$ cat config.mk
export PLATFORM = asap7
export DESIGN_NAME = output_arbiter
export DESIGN_NICKNAME = d
export VERILOG_FILES = /design/src/rtl/output_arbiter_pkg.sv /design/src/rtl/output_arbiter_rr_pick.sv /design/src/rtl/output_arbiter.sv
export SDC_FILE = /design/constraint.sdc
export NUM_CORES = 1
export LEC_CHECK = 0
export ABC_AREA = 1
export BUFFER_PORTS_ARGS = -buffer_cell BUFx4_ASAP7_75t_R
export CAP_MARGIN = 15
export CORE_UTILIZATION = 55
export CORNER = BC
export CTS_BUF_LIST = BUFx16f_ASAP7_75t_R
export DETAILED_ROUTE_END_ITERATION = 10
export GPL_ROUTABILITY_DRIVEN = 0
export PLACE_DENSITY_LB_ADDON = 0.2
export SYNTH_ARGS = -nofsm -noshare
export SYNTH_HDL_FRONTEND = slang
export SYNTH_HIERARCHICAL = 1
export SYNTH_MINIMUM_KEEP_SIZE = 0
export SYNTH_SLANG_ARGS = --single-unit
export TNS_END_PERCENT = 1
$ cat constraint.sdc
# times in ps, capacitances in fF
create_clock -name clk -period 280 [get_ports clk]
set_input_delay 14 -clock clk [delete_from_list [all_inputs] [get_ports clk]]
set_output_delay 14 -clock clk [all_outputs]
set_load 1 [all_outputs]
$ cat src/rtl/output_arbiter_pkg.sv
// rtl/output_arbiter_pkg.sv - shared state encoding, defaults and slice helper for output_arbiter
package output_arbiter_pkg;

  // One-hot state vector: bit positions and width
  localparam int ST_W      = 4;
  localparam int ST_IDLE_B  = 0;
  localparam int ST_GRANT_B = 1;
  localparam int ST_HOLD_B  = 2;
  localparam int ST_DRAIN_B = 3;

  typedef enum logic [ST_W-1:0] {
    ST_IDLE  = 4'(1 << ST_IDLE_B),
    ST_GRANT = 4'(1 << ST_GRANT_B),
    ST_HOLD  = 4'(1 << ST_HOLD_B),
    ST_DRAIN = 4'(1 << ST_DRAIN_B)
  } state_t;

  // Tape character width used when the top is not overridden
  localparam int DATA_W_DEF = 5;

  // Lowest bit of requester idx inside a packed idx-major data bus
  function automatic int slice_lsb(input int idx, input int width);
    return idx * width;
  endfunction

endpackage

$ cat src/rtl/output_arbiter_rr_pick.sv
// rtl/output_arbiter_rr_pick.sv - combinational winner select; OUTPUT_ARB_FIXED_PRIO_EN selects lowest-index priority
module rr_pick
  import output_arbiter_pkg::*;
#(
  parameter int N_REQ = 2,
  parameter int IDX_W = $clog2(N_REQ)
) (
  input  logic [N_REQ-1:0] req,
  input  logic [IDX_W-1:0] ptr,
  output logic [IDX_W-1:0] winner,
  output logic             valid
);

`ifdef OUTPUT_ARB_FIXED_PRIO_EN
  // The search origin is meaningless here; fold it away without leaving a dangling input
  logic ptr_unused;
  assign ptr_unused = ^ptr;

  // Lowest asserted index wins; scan downwards so the last hit is the smallest
  always_comb begin
    winner = '0;
    valid  = 1'b0;
    for (int i = N_REQ - 1; i >= 0; i--) begin
      if (req[i]) begin
        winner = IDX_W'(i);
        valid  = 1'b1;
      end
    end
  end
`else
  // Walk the requesters starting at ptr, wrapping at N_REQ, and take the first one asserted
  always_comb begin
    logic [IDX_W-1:0] idx;
    winner = '0;
    valid  = 1'b0;
    idx    = '0;
    for (int k = 0; k < N_REQ; k++) begin
      idx = IDX_W'((int'(ptr) + k) % N_REQ);
      if (!valid && req[idx]) begin
        winner = idx;
        valid  = 1'b1;
      end
    end
  end
`endif

endmodule

$ cat src/rtl/output_arbiter.sv
// rtl/output_arbiter.sv - shares the tape output channel among N_REQ four-phase requesters; OUTPUT_ARB_FIXED_PRIO_EN selects fixed priority
module output_arbiter
  import output_arbiter_pkg::*;
#(
  parameter int N_REQ  = 2,
  parameter int DATA_W = DATA_W_DEF
) (
  input  logic                    clk,
  input  logic                    reset,
  input  logic [N_REQ-1:0]        req_rdy,
  input  logic [N_REQ*DATA_W-1:0] req_data,
  output logic [N_REQ-1:0]        req_ack,
  output logic                    output_rdy,
  input  logic                    output_ack,
  output logic [DATA_W-1:0]       output_data,
  output logic                    busy
);

  localparam int IDX_W = $clog2(N_REQ);

  state_t             state_q;
  state_t             state_d;
  logic [IDX_W-1:0]   grant_q;
  logic [IDX_W-1:0]   ptr_q;
  logic [IDX_W-1:0]   pick_idx;
  logic               pick_valid;
  logic [DATA_W-1:0]  data_q;
  logic               take_grant;

  rr_pick #(
    .N_REQ (N_REQ),
    .IDX_W (IDX_W)
  ) u_pick (
    .req    (req_rdy),
    .ptr    (ptr_q),
    .winner (pick_idx),
    .valid  (pick_valid)
  );

  assign take_grant = (state_q == ST_IDLE) && pick_valid;

  // State register; reset abandons any transfer in flight
  always_ff @(posedge clk) begin
    if (reset) begin
      state_q <= ST_IDLE;
    end else begin
      state_q <= state_d;
    end
  end

  // Capture the winner and its character at grant time; both hold until the next grant
  always_ff @(posedge clk) begin
    if (reset) begin
      grant_q <= '0;
      data_q  <= '0;
    end else if (take_grant) begin
      grant_q <= pick_idx;
      data_q  <= req_data[slice_lsb(int'(pick_idx), DATA_W) +: DATA_W];
    end
  end

`ifdef OUTPUT_ARB_FIXED_PRIO_EN
  assign ptr_q = '0;
`else
  // Round-robin origin moves to the requester after the one just granted
  always_ff @(posedge clk) begin
    if (reset) begin
      ptr_q <= '0;
    end else if (take_grant) begin
      ptr_q <= (pick_idx == IDX_W'(N_REQ - 1)) ? '0 : pick_idx + 1'b1;
    end
  end
`endif

  // Next-state and decoded outputs; outputs depend only on registered state and grant
  always_comb begin
    state_d    = state_q;
    output_rdy = 1'b0;
    req_ack    = '0;
    case (state_q)
      ST_IDLE: begin
        if (pick_valid) state_d = ST_GRANT;
      end
      ST_GRANT: begin
        output_rdy = 1'b1;
        if (output_ack) state_d = ST_HOLD;
      end
      ST_HOLD: begin
        output_rdy       = 1'b1;
        req_ack[grant_q] = 1'b1;
        if (!req_rdy[grant_q]) state_d = ST_DRAIN;
      end
      ST_DRAIN: begin
        req_ack[grant_q] = 1'b1;
        if (!output_ack) state_d = ST_IDLE;
      end
      default: begin
        state_d = ST_IDLE;
      end
    endcase
  end

  assign busy        = (state_q != ST_IDLE);
  assign output_data = data_q;

endmodule

==> results.sh, run 1 <==
export IMPL_synth_nets=108
export IMPL_setup_tns_ps=0
export IMPL_num_rows=15
export IMPL_place_ws_ps=113
export IMPL_hold_path_class="in -> reg"
export IMPL_p_per_area_nw_per_um2=19100
export IMPL_ys_seq_elements=11
export IMPL_grt_max_degree=15
export IMPL_critPathMaxStageDelay_ps=49
export IMPL_peakVddDrop_uv=7010
export IMPL_initial_core_util_pct=60.8
export IMPL_p_leak_nw=9.16
export IMPL_crit_required_ps=266
export IMPL_dp_cells=144
export IMPL_synth_area_um2=10.6
export IMPL_grt_pass1_vias=806
export IMPL_maxSlewViolCount=0
export IMPL_drt_pass1_iterations=2
export IMPL_synth_warnings=33
export IMPL_holdPathStages=2
export IMPL_grt_busiest_layer="M3"
export IMPL_area_growth_pct=37.7
export IMPL_drc_errors=0
export IMPL_finClkSkew_ps=0.968
export IMPL_cts_hold_buf=0
export IMPL_clk_latency_ps=27
export IMPL_ant_nets=0
export IMPL_yosys_area_top_type="DFFHQNx1"
export IMPL_ys_seq_area_share_pct=30.1
export IMPL_min_to="state_q[1]$_SDFFE_PP0P_"
export IMPL_postSynthAreaPerCell_um2=0.114
export IMPL_postCtsSetupRepairBufs=0
export IMPL_routed_wl_um=203
export IMPL_wl_per_cell_um=1.37
export IMPL_cpLargestDelayFamily="simple AND/OR/NAND/NOR gates"
export IMPL_arrival_ps=169
export IMPL_path_clk_slew_ps=6
export IMPL_fillers=87
export IMPL_setup_viol=0
export IMPL_critPathCaptureType="primary output"
export IMPL_layout_min_cycle_time_ps=183
export IMPL_crit_fanout=4
export IMPL_gr_usage_m4_pct=3.78
export IMPL_worstHoldStart="reset"
export IMPL_drive_gt1_share_pct=39.8
export IMPL_cts_made_buffers=3
export IMPL_io_buffers=23
export IMPL_hold_violations=0
export IMPL_h_tree_depth=1
export IMPL_num_antenna_cells=0
export IMPL_placement_cell_area_um2=13.6
export IMPL_cp_start_kind="flop"
export IMPL_status="completed"
export IMPL_grt_total_usage_pct=6.69
export IMPL_initialDrtViolationCount=10
export IMPL_path_class="reg -> out"
export IMPL_final_nets=134
export IMPL_synth_area_leaders="DFFHQNx1, AOI21x1, NOR2x1"
export IMPL_maxSlewHeadroom_pct=84.5
export IMPL_syn_inst=93
export IMPL_dp_hpwl_um=160
export IMPL_setup_ws_ps=96.7
export IMPL_tightestPinTransition_ps=49.7
export IMPL_ios=24
export IMPL_die_area_um2=40.9
export IMPL_cp_slowest_cell="DFFHQNx1"
export IMPL_maxClockFrequency_mhz=5450
export IMPL_min_period_over_period_pct=65.5
export IMPL_cts_sinks=11
export IMPL_r2r_start="state_q[0]$_SDFFE_PP1P_"
export IMPL_r2r_end="ptr_q$_SDFFE_PP0P_"
export IMPL_avgViaCountPerCell=5.44
export IMPL_use_m3_pct=14.2
export IMPL_die_x_um=6.40
export IMPL_design_area_um2=14.7
export IMPL_cts_tree="done"
export IMPL_synth_top_area_share_pct=30.1
export IMPL_r2r_slack_ps=106
export IMPL_coreArea_um2=17.5
export IMPL_fin_cells=148
export IMPL_grt_overflow=0
export IMPL_die_h_um=6.40
export IMPL_drv_cap=0
export IMPL_reg2reg_depth=7
export IMPL_critPathBufInv=3
export IMPL_rsz0062_at_grt="false"
export IMPL_dr_total_vias=805
export IMPL_clockRootBuffer="BUFx16f"
export IMPL_yosysUniqueCellTypes=21
export IMPL_cts_path_max_buffers=2
export IMPL_cpMostUsedCell="INVx1"
export IMPL_crit_chain="AND2x2 -> NAND2x1 -> INVx1 -> NOR2x1 -> INVx1 -> BUFx4"
export IMPL_grt_pass1_wl_um=336
export IMPL_use_m2_pct=11.3
export IMPL_ctsResizeCount=0
logic make-up (layout without fill, tap and decap cells):
logic type / count (synthesis) / count (layout) / share of synthesized area (%)
DFF: 11 / 11 / 30.1
buffers and inverters: 22 / 47 / 10.7
and+or+nand+nor: 35 / 35 / 33.7
AOI/OAI and AO/OA: 25 / 25 / 25.5
through the flow:
stage                     hold slack, ps  power (W)  utilization (%)
after CTS                           6.37   0.000281             83.8
after detailed placement            35.0   0.000152             78.0
final                               6.94   0.000279             83.8
after global placement              34.9   0.000151             78.0
after global routing                7.84   0.000284             83.8
after floorplan                     18.9   0.000133                -
worst register-to-register path: stages, from the launching register on:
cell and delay, ps:
DFFHQNx1 51, INVx3 11, NAND2x2 13, NOR2x2 13
NAND2x2 26, NOR2x1 19, AO21x1 20, AND2x4 15
sequential cells by signal, indices dropped and copies added, names as in the netlist:
register and flops:
grant_q 1, output_data 5, ptr_q 1, state_q 4
worst max path at each step:
stage | start | to | slack [ps] | depth (start not counted)
2_1_floorplan | state_q[0]$_SDFFE_PP1P_ | output_data[0]$_SDFFE_PP0P_ | 132 | 7
3_3_place_gp | state_q[0]$_SDFFE_PP1P_ | ptr_q$_SDFFE_PP0P_ | 118 | 7
3_5_place_dp | state_q[0]$_SDFFE_PP1P_ | ptr_q$_SDFFE_PP0P_ | 113 | 7
4_1_cts | state_q[0]$_SDFFE_PP1P_ | output_rdy | 98 | 6
5_1_grt | state_q[0]$_SDFFE_PP1P_ | output_rdy | 93 | 6
6_report | state_q[0]$_SDFFE_PP1P_ | output_rdy | 97 | 6
routing by layer:
metal | wire length [µm] | part of all wire, %
M7 | 0 | 0
M6 | 0 | 0
M5 | 10 | 4.9
M4 | 19 | 9.4
M3 | 107 | 53
M2 | 66 | 33
cells in the final DEF (no fill, tap or decap):
cell and n:
AND2x4 1, OR2x2 1, INVx1 19, OR4x1 1, AOI21x1 9, NOR2x2 1, NOR3x1 1, DFFHQNx1 11
NAND2x2 3, INVx2 1, OA21x2 6, AND2x2 7, OAI21x1 3, BUFx16f 3, AO21x1 6, NOR2x1 11
NAND3x1 2, BUFx4 23, AOI211x1 1, NAND2x1 7, INVx3 1
cell usage after synthesis:
| cell type | instances |
|---|---|
| OR2x2 | 1 |
| OAI21x1 | 3 |
| NOR3x1 | 1 |
| NAND2x2 | 3 |
| INVx2 | 1 |
| BUFx2 | 1 |
| NOR2x1 | 11 |
| INVx1 | 18 |
| AOI211x1 | 1 |
| AND2x4 | 1 |
| NAND3x1 | 2 |
| BUFx6f | 1 |
| OR4x1 | 1 |
| NAND2x1 | 7 |
| AND2x2 | 7 |
| AOI21x1 | 9 |
| OA21x2 | 6 |
| NOR2x2 | 1 |
| DFFHQNx1 | 11 |
| AO21x1 | 6 |
| INVx3 | 1 |
final cells by class:
| type | count | area (µm²) | share of cell area [%] |
|---|---|---|---|
| Clock buffer | 3 | 0.962 | 6.57 |
| Clock inverter | 1 | 0.0437 | 0.299 |
| Inverter | 20 | 0.919 | 6.27 |
| Multi-Input combinational cell | 60 | 6.30 | 43.0 |
| Sequential cell | 11 | 3.21 | 21.9 |
| Tap cell | 30 | 0.875 | 5.97 |
| Timing Repair Buffer | 23 | 2.35 | 16.0 |
report_power, final:
group / total (W) / internal (W) / leakage, nW / switching (W)
clock network: 0.000128 / 0.0000982 / 0.995 / 0.0000293
registers: 0.0000807 / 0.0000723 / 1.76 / 0.00000845
logic: 0.0000712 / 0.0000364 / 6.41 / 0.0000348
total: 0.000279 / 0.000207 / 9.16 / 0.0000726
Note: power is estimated with default switching activity, not from simulation.
==> run 2: changes to the inputs <==
- ABC_AREA: 1 -> 0
- CORE_UTILIZATION: 55 -> 46
- clock period: 280 -> 160 ps (I/O delays scaled with it)
==> run 2 against run 1 <==
The run now ends with setup timing unresolved. Die area is 13% higher. Total power grew to 2.7 times the previous value. Combinational power grew to 4.8 times the previous value. Utilization is 12 points lower. Sequential share of layout area is 1.3 points lower.
==> results.sh, run 2 <==
export IMPL_final_nets=137
export IMPL_final_common_cell="BUFx4"
export IMPL_grt_pass1_wl_um=343
export IMPL_synth_nets=103
export IMPL_status="finished, violations left"
export IMPL_synth_top_area_share_pct=30.3
export IMPL_synth_most_common_cell="INVx1"
export IMPL_min_period_over_period_pct=100
export IMPL_critPathMaxStageDelay_ps=44
export IMPL_routed_wl_um=205
export IMPL_grt_overflow=0
export IMPL_cts_hold_buf=0
export IMPL_path_clk_slew_ps=6
export IMPL_r2r_slack_ps=-0.1
export IMPL_coreArea_um2=21.8
export IMPL_crit_chain="BUFx6f -> NAND2x1 -> OR4x2 -> OA21x2 -> OR3x1 -> OAI21x1"
export IMPL_initial_core_util_pct=48.5
export IMPL_ios=24
export IMPL_syn_inst=88
export IMPL_setup_tns_ps=-0.116
export IMPL_yosys_area_top_type="DFFHQNx1"
export IMPL_synth_warnings=33
export IMPL_drv_cap=0
export IMPL_p_total_w=0.000762
export IMPL_cts_tree="done"
export IMPL_grt_max_degree=13
export IMPL_drc_errors=0
export IMPL_cpLargestDelayFamily="simple AND/OR/NAND/NOR gates"
export IMPL_h_tree_depth=1
export IMPL_synth_top_flop_cell="DFFHQNx1"
export IMPL_rsz0062_at_grt="true"
export IMPL_maxSlewViolCount=0
export IMPL_async_flop_share_pct=0
export IMPL_drt_pass1_iterations=3
export IMPL_die_h_um=6.79
export IMPL_setup_ws_ps=-0.116
export IMPL_crit_fanout=5
export IMPL_layout_min_cycle_time_ps=160
export IMPL_yosysUniqueCellTypes=27
export IMPL_dr_total_vias=853
export IMPL_ant_nets=0
export IMPL_fillers=124
export IMPL_r2r_start="state_q[2]$_SDFFE_PP0P_"
export IMPL_setup_viol=1
export IMPL_initialDrtViolationCount=6
export IMPL_num_antenna_cells=0
export IMPL_ys_seq_area_share_pct=30.3
export IMPL_drive_gt1_share_pct=56.2
export IMPL_dp_hpwl_um=159
export IMPL_holdPathStages=2
export IMPL_clk_latency_ps=27
export IMPL_cp_start_kind="flop"
export IMPL_violations="setup timing"
export IMPL_maxSlewHeadroom_pct=87.3
export IMPL_grt_total_usage_pct=6.02
export IMPL_synth_area_leaders="DFFHQNx1, AOI211x1, NAND2x1"
export IMPL_cts_made_buffers=3
export IMPL_tightestPinTransition_ps=40.7
export IMPL_die_x_um=6.79
export IMPL_p_leak_nw=11.2
export IMPL_ys_seq_elements=11
export IMPL_hold_violations=0
export IMPL_r2r_end="state_q[2]$_SDFFE_PP0P_"
export IMPL_peakVddDrop_uv=16800
export IMPL_layout_common_cells="BUFx4, INVx1, NAND2x1, DFFHQNx1, BUFx3"
export IMPL_placement_cell_area_um2=13.9
export IMPL_p_per_area_nw_per_um2=48400
export IMPL_maxClockFrequency_mhz=6250
export IMPL_min_to="output_data[0]$_SDFFE_PP0P_"
export IMPL_wl_per_cell_um=1.32
export IMPL_critPathBufInv=1
export IMPL_arrival_ps=177
export IMPL_design_area_um2=15.7
export IMPL_synth_top_cells_by_count="INVx1, DFFHQNx1, NAND2x1"
export IMPL_clockRootBuffer="BUFx16f"
export IMPL_area_growth_pct=49.0
export IMPL_critPathCaptureType="flop"
export IMPL_cts_path_max_buffers=2
export IMPL_worstHoldStart="reset"
export IMPL_reg2reg_depth=6
export IMPL_num_rows=17
export IMPL_worst_path_stages=6
export IMPL_path_class="reg -> reg"
export IMPL_crit_required_ps=177
export IMPL_largest_reg_flops=5
export IMPL_postSynthAreaPerCell_um2=0.120
export IMPL_synth_area_um2=10.6
export IMPL_avgViaCountPerCell=5.50
export IMPL_grt_pass1_vias=881
export IMPL_cts_sinks=11
export IMPL_io_buffers=23
export IMPL_cp_slowest_cell="DFFHQNx2"
export IMPL_hold_path_class="in -> reg"
export IMPL_finClkSkew_ps=0.807
export IMPL_die_area_um2=46.1
-- run 2: cell count changes in the layout (fill, tap and decap cells not counted), sizes merged, moves of 6 or more --
| cell | delta |
|---|---|
| OA211 | +6 |
| AND2 | -6 |
| AOI21 | -8 |
| NOR2 | -8 |
| BUF | +11 |
-- run 2: cells by family (layout without fill, tap and decap cells) --
family                    after synthesis  count (layout)  synth area share (%)
AOI/OAI and AO/OA                      20              20                  24.0
xor gates and xnor gates                2               2                  3.03
buffers and inverters                  24              57                  14.5
DFF                                    11              11                  30.3
and+or+nand+nor                        31              31                  28.1
-- run 2: repair_timing --
action,4_1_cts,5_1_grt
pin swaps,1,8
gates cloned,0,0
endpoints found under the setup margin,4,7
gates resized for setup,3,8
setup buffers,3,2
-- run 2: how the worst max path moves through the flow --
stage                                 start                 endpoint  slack, ps
floorplan           state_q[0]$_SDFFE_PP1P_  state_q[1]$_SDFFE_PP0P_          3
global placement    state_q[1]$_SDFFE_PP0P_  state_q[1]$_SDFFE_PP0P_          2
detailed placement  state_q[1]$_SDFFE_PP0P_  state_q[1]$_SDFFE_PP0P_        0.2
CTS                 state_q[2]$_SDFFE_PP0P_               req_ack[0]         -3
global route        state_q[2]$_SDFFE_PP0P_  state_q[2]$_SDFFE_PP0P_         -3
finish              state_q[2]$_SDFFE_PP0P_  state_q[2]$_SDFFE_PP0P_       -0.1
-- run 2: power by group --
part           switching (W)  leakage [nW]  total, W  internal, W
Clock              0.0000510         0.995  0.000223     0.000172
Sequential         0.0000256          1.84  0.000196     0.000170
Combinational       0.000149          8.39  0.000343     0.000194
Total               0.000225          11.2  0.000762     0.000536
-- run 2: worst reg2reg max path, delay by kind of cell (launching register included) --
kind                   cells  stage delay (ps)
buffers and inverters      1               16
flip-flops                 1               44
AND/OR/NAND/NOR            3               63
AO/OA/AOI/OAI              2               26
-- run 2: cell type report --
class	instances	area, µm²	share of cell area, %
clock buffer	3	0.962	6.11
clock inverter	1	0.0437	0.278
sequential	11	3.24	20.6
tap	34	0.991	6.30
timing repair buffer	34	3.65	23.1
multi-input combinational	53	5.95	37.8
inverter	19	0.919	5.83
-- run 2: metrics by stage --
stage	setup WS, ps	util [%]	std cells	hold WS [ps]
finish	-0.116	72.2	155	1.24
global route	-3.35	72.2	155	2.15
CTS	-2.93	69.9	153	1.40
detailed placement	0.206	63.6	146	29.7
global placement	1.78	63.6	146	29.9
floorplan	3.31	-	88	19.9
-- run 2: layer usage --
metal  part of all wire, %  routed length (µm)  global-route usage [%]
M2                      36                  73                    11.7
M4                      10                  21                    3.34
M7                       0                   0                       0
M6                       0                   0                       0
M3                      50                 102                    12.1
M5                     3.4                   7                    2.34
==> run 3: changes to the inputs <==
- CORE_MARGIN: unset -> 1
- MAX_ROUTING_LAYER: unset -> M5
==> run 3 against run 2 <==
The flow still finishes with violations (setup timing). Clock power about the same. Sequential power about the same. Flip-flop and latch count unchanged. Fmax about the same. Cell count up 1.9%. Die area unchanged. Count of clock-buffer cells in the layout unchanged. Setup slack worse by 0.088 ps. Total power up 2.2%. Largest cell class unchanged. Highest routed layer unchanged.
==> results.sh, run 3 (same netlist as run 2, synthesis figures left out) <==
export IMPL_status="finished, violations left"
export IMPL_violations="setup timing"
export IMPL_final_nets=140
export IMPL_clockRootBuffer="BUFx16f"
export IMPL_area_growth_pct=51.0
export IMPL_drt_pass1_iterations=2
export IMPL_layout_common_cells="BUFx4, INVx1, NAND2x1, DFFHQNx1, BUFx3"
export IMPL_wl_per_cell_um=1.24
export IMPL_maxSlewHeadroom_pct=87.5
export IMPL_rsz0062_at_grt="true"
export IMPL_maxClockFrequency_mhz=6240
export IMPL_crit_required_ps=152
export IMPL_io_buffers=23
export IMPL_num_rows=17
export IMPL_dr_total_vias=851
export IMPL_setup_ws_ps=-0.204
export IMPL_p_leak_nw=11.5
export IMPL_place_ws_ps=0.385
export IMPL_initial_core_util_pct=48.5
export IMPL_placement_cell_area_um2=13.9
export IMPL_cts_path_max_buffers=2
export IMPL_routed_wl_um=196
export IMPL_peakVddDrop_uv=18300
export IMPL_hold_violations=0
export IMPL_p_per_area_nw_per_um2=48800
export IMPL_design_area_um2=16.0
export IMPL_min_period_over_period_pct=100
export IMPL_grt_max_degree=13
export IMPL_path_clk_slew_ps=6
export IMPL_arrival_ps=152
export IMPL_cts_tree="done"
export IMPL_initialDrtViolationCount=8
export IMPL_grt_overflow=0
export IMPL_dp_hpwl_um=153
export IMPL_drc_errors=0
export IMPL_avgViaCountPerCell=5.39
export IMPL_r2r_slack_ps=-0.01
export IMPL_grt_total_usage_pct=7.38
export IMPL_cts_made_buffers=3
export IMPL_ios=24
export IMPL_final_common_cell="BUFx4"
export IMPL_fillers=109
export IMPL_coreArea_um2=21.8
export IMPL_hold_slack_ps=1.18
export IMPL_grt_pass1_vias=828
export IMPL_hold_path_class="in -> reg"
export IMPL_maxSlewViolCount=0
export IMPL_die_x_um=6.79
export IMPL_largest_reg_flops=5
export IMPL_die_h_um=6.79
export IMPL_finClkSkew_ps=0.989
export IMPL_crit_fanout=3
export IMPL_h_tree_depth=1
export IMPL_tightestPinTransition_ps=40.1
export IMPL_ant_nets=0
export IMPL_drv_cap=0
export IMPL_clk_latency_ps=27
export IMPL_critPathCaptureType="primary output"
export IMPL_die_area_um2=46.1
export IMPL_cp_start_kind="flop"
export IMPL_grt_pass1_wl_um=323
export IMPL_cts_sinks=11
export IMPL_path_class="reg -> out"
export IMPL_num_antenna_cells=0
export IMPL_layout_min_cycle_time_ps=160
export IMPL_setup_tns_ps=-0.215
export IMPL_setup_viol=2
export IMPL_drive_gt1_share_pct=56.5
-- run 3: cell types whose count changed in the layout (fill, tap and decap cells not counted) --
cell	before	now
BUFx6f	6	7
BUFx3	7	9
BUFx4f	1	2
BUFx4	20	19
AND3x4	1	0
AND3x1	1	2
-- run 3: worst max-delay path, stage by stage (launching register included) --
cell,delay (ps)
DFFHQNx2,45
BUFx6f,17
XOR2x2,24
AND4x2,27
BUFx6f,12
-- run 3: area by class of cell --
cell class	instances	area, µm²	area share [%]
tap	34	0.991	6.21
timing repair buffer	37	3.98	24.9
clock buffer	3	0.962	6.03
inverter	19	0.919	5.75
multi-input combinational	53	5.83	36.5
clock inverter	1	0.0437	0.274
sequential	11	3.24	20.3
-- run 3: final timing paths --
path / cells after the start / startpoint / endpoint
max: 4 / state_q[2]$_SDFFE_PP0P_ / req_ack[1]
min: 2 / reset / output_data[0]$_SDFFE_PP0P_
max reg2reg: 6 / state_q[2]$_SDFFE_PP0P_ / state_q[2]$_SDFFE_PP0P_
min reg2reg: 1 / output_data[4]$_SDFFE_PP0P_ / output_data[4]$_SDFFE_PP0P_
-- run 3: stage by stage --
| step | instances | util [%] | power [W] |
|---|---|---|---|
| CTS | 154 | 70.7 | 0.000756 |
| global route | 158 | 73.2 | 0.000799 |
| floorplan | 88 | - | 0.000422 |
| global placement | 146 | 63.6 | 0.000513 |
| detailed placement | 146 | 63.6 | 0.000514 |
| finish | 158 | 73.2 | 0.000779 |
-- run 3: power by group --
group          internal, W  switching, W
clock             0.000172     0.0000511
combinational     0.000208      0.000152
sequential        0.000170     0.0000252
total             0.000550      0.000229
-- run 3: timing repair --
item	in CTS	in global routing
pin swaps	1	7
setup buffers	4	4
hold buffers	0	0
resized for setup	5	6
endpoints found under the setup margin	4	5
gates cloned	0	0
-- run 3: routing by layer --
metal	track usage, %	wire length, µm
M5	2.44	9
M4	2.29	13
M7	-	0
M6	-	0
M2	12.2	83
M3	10.8	90
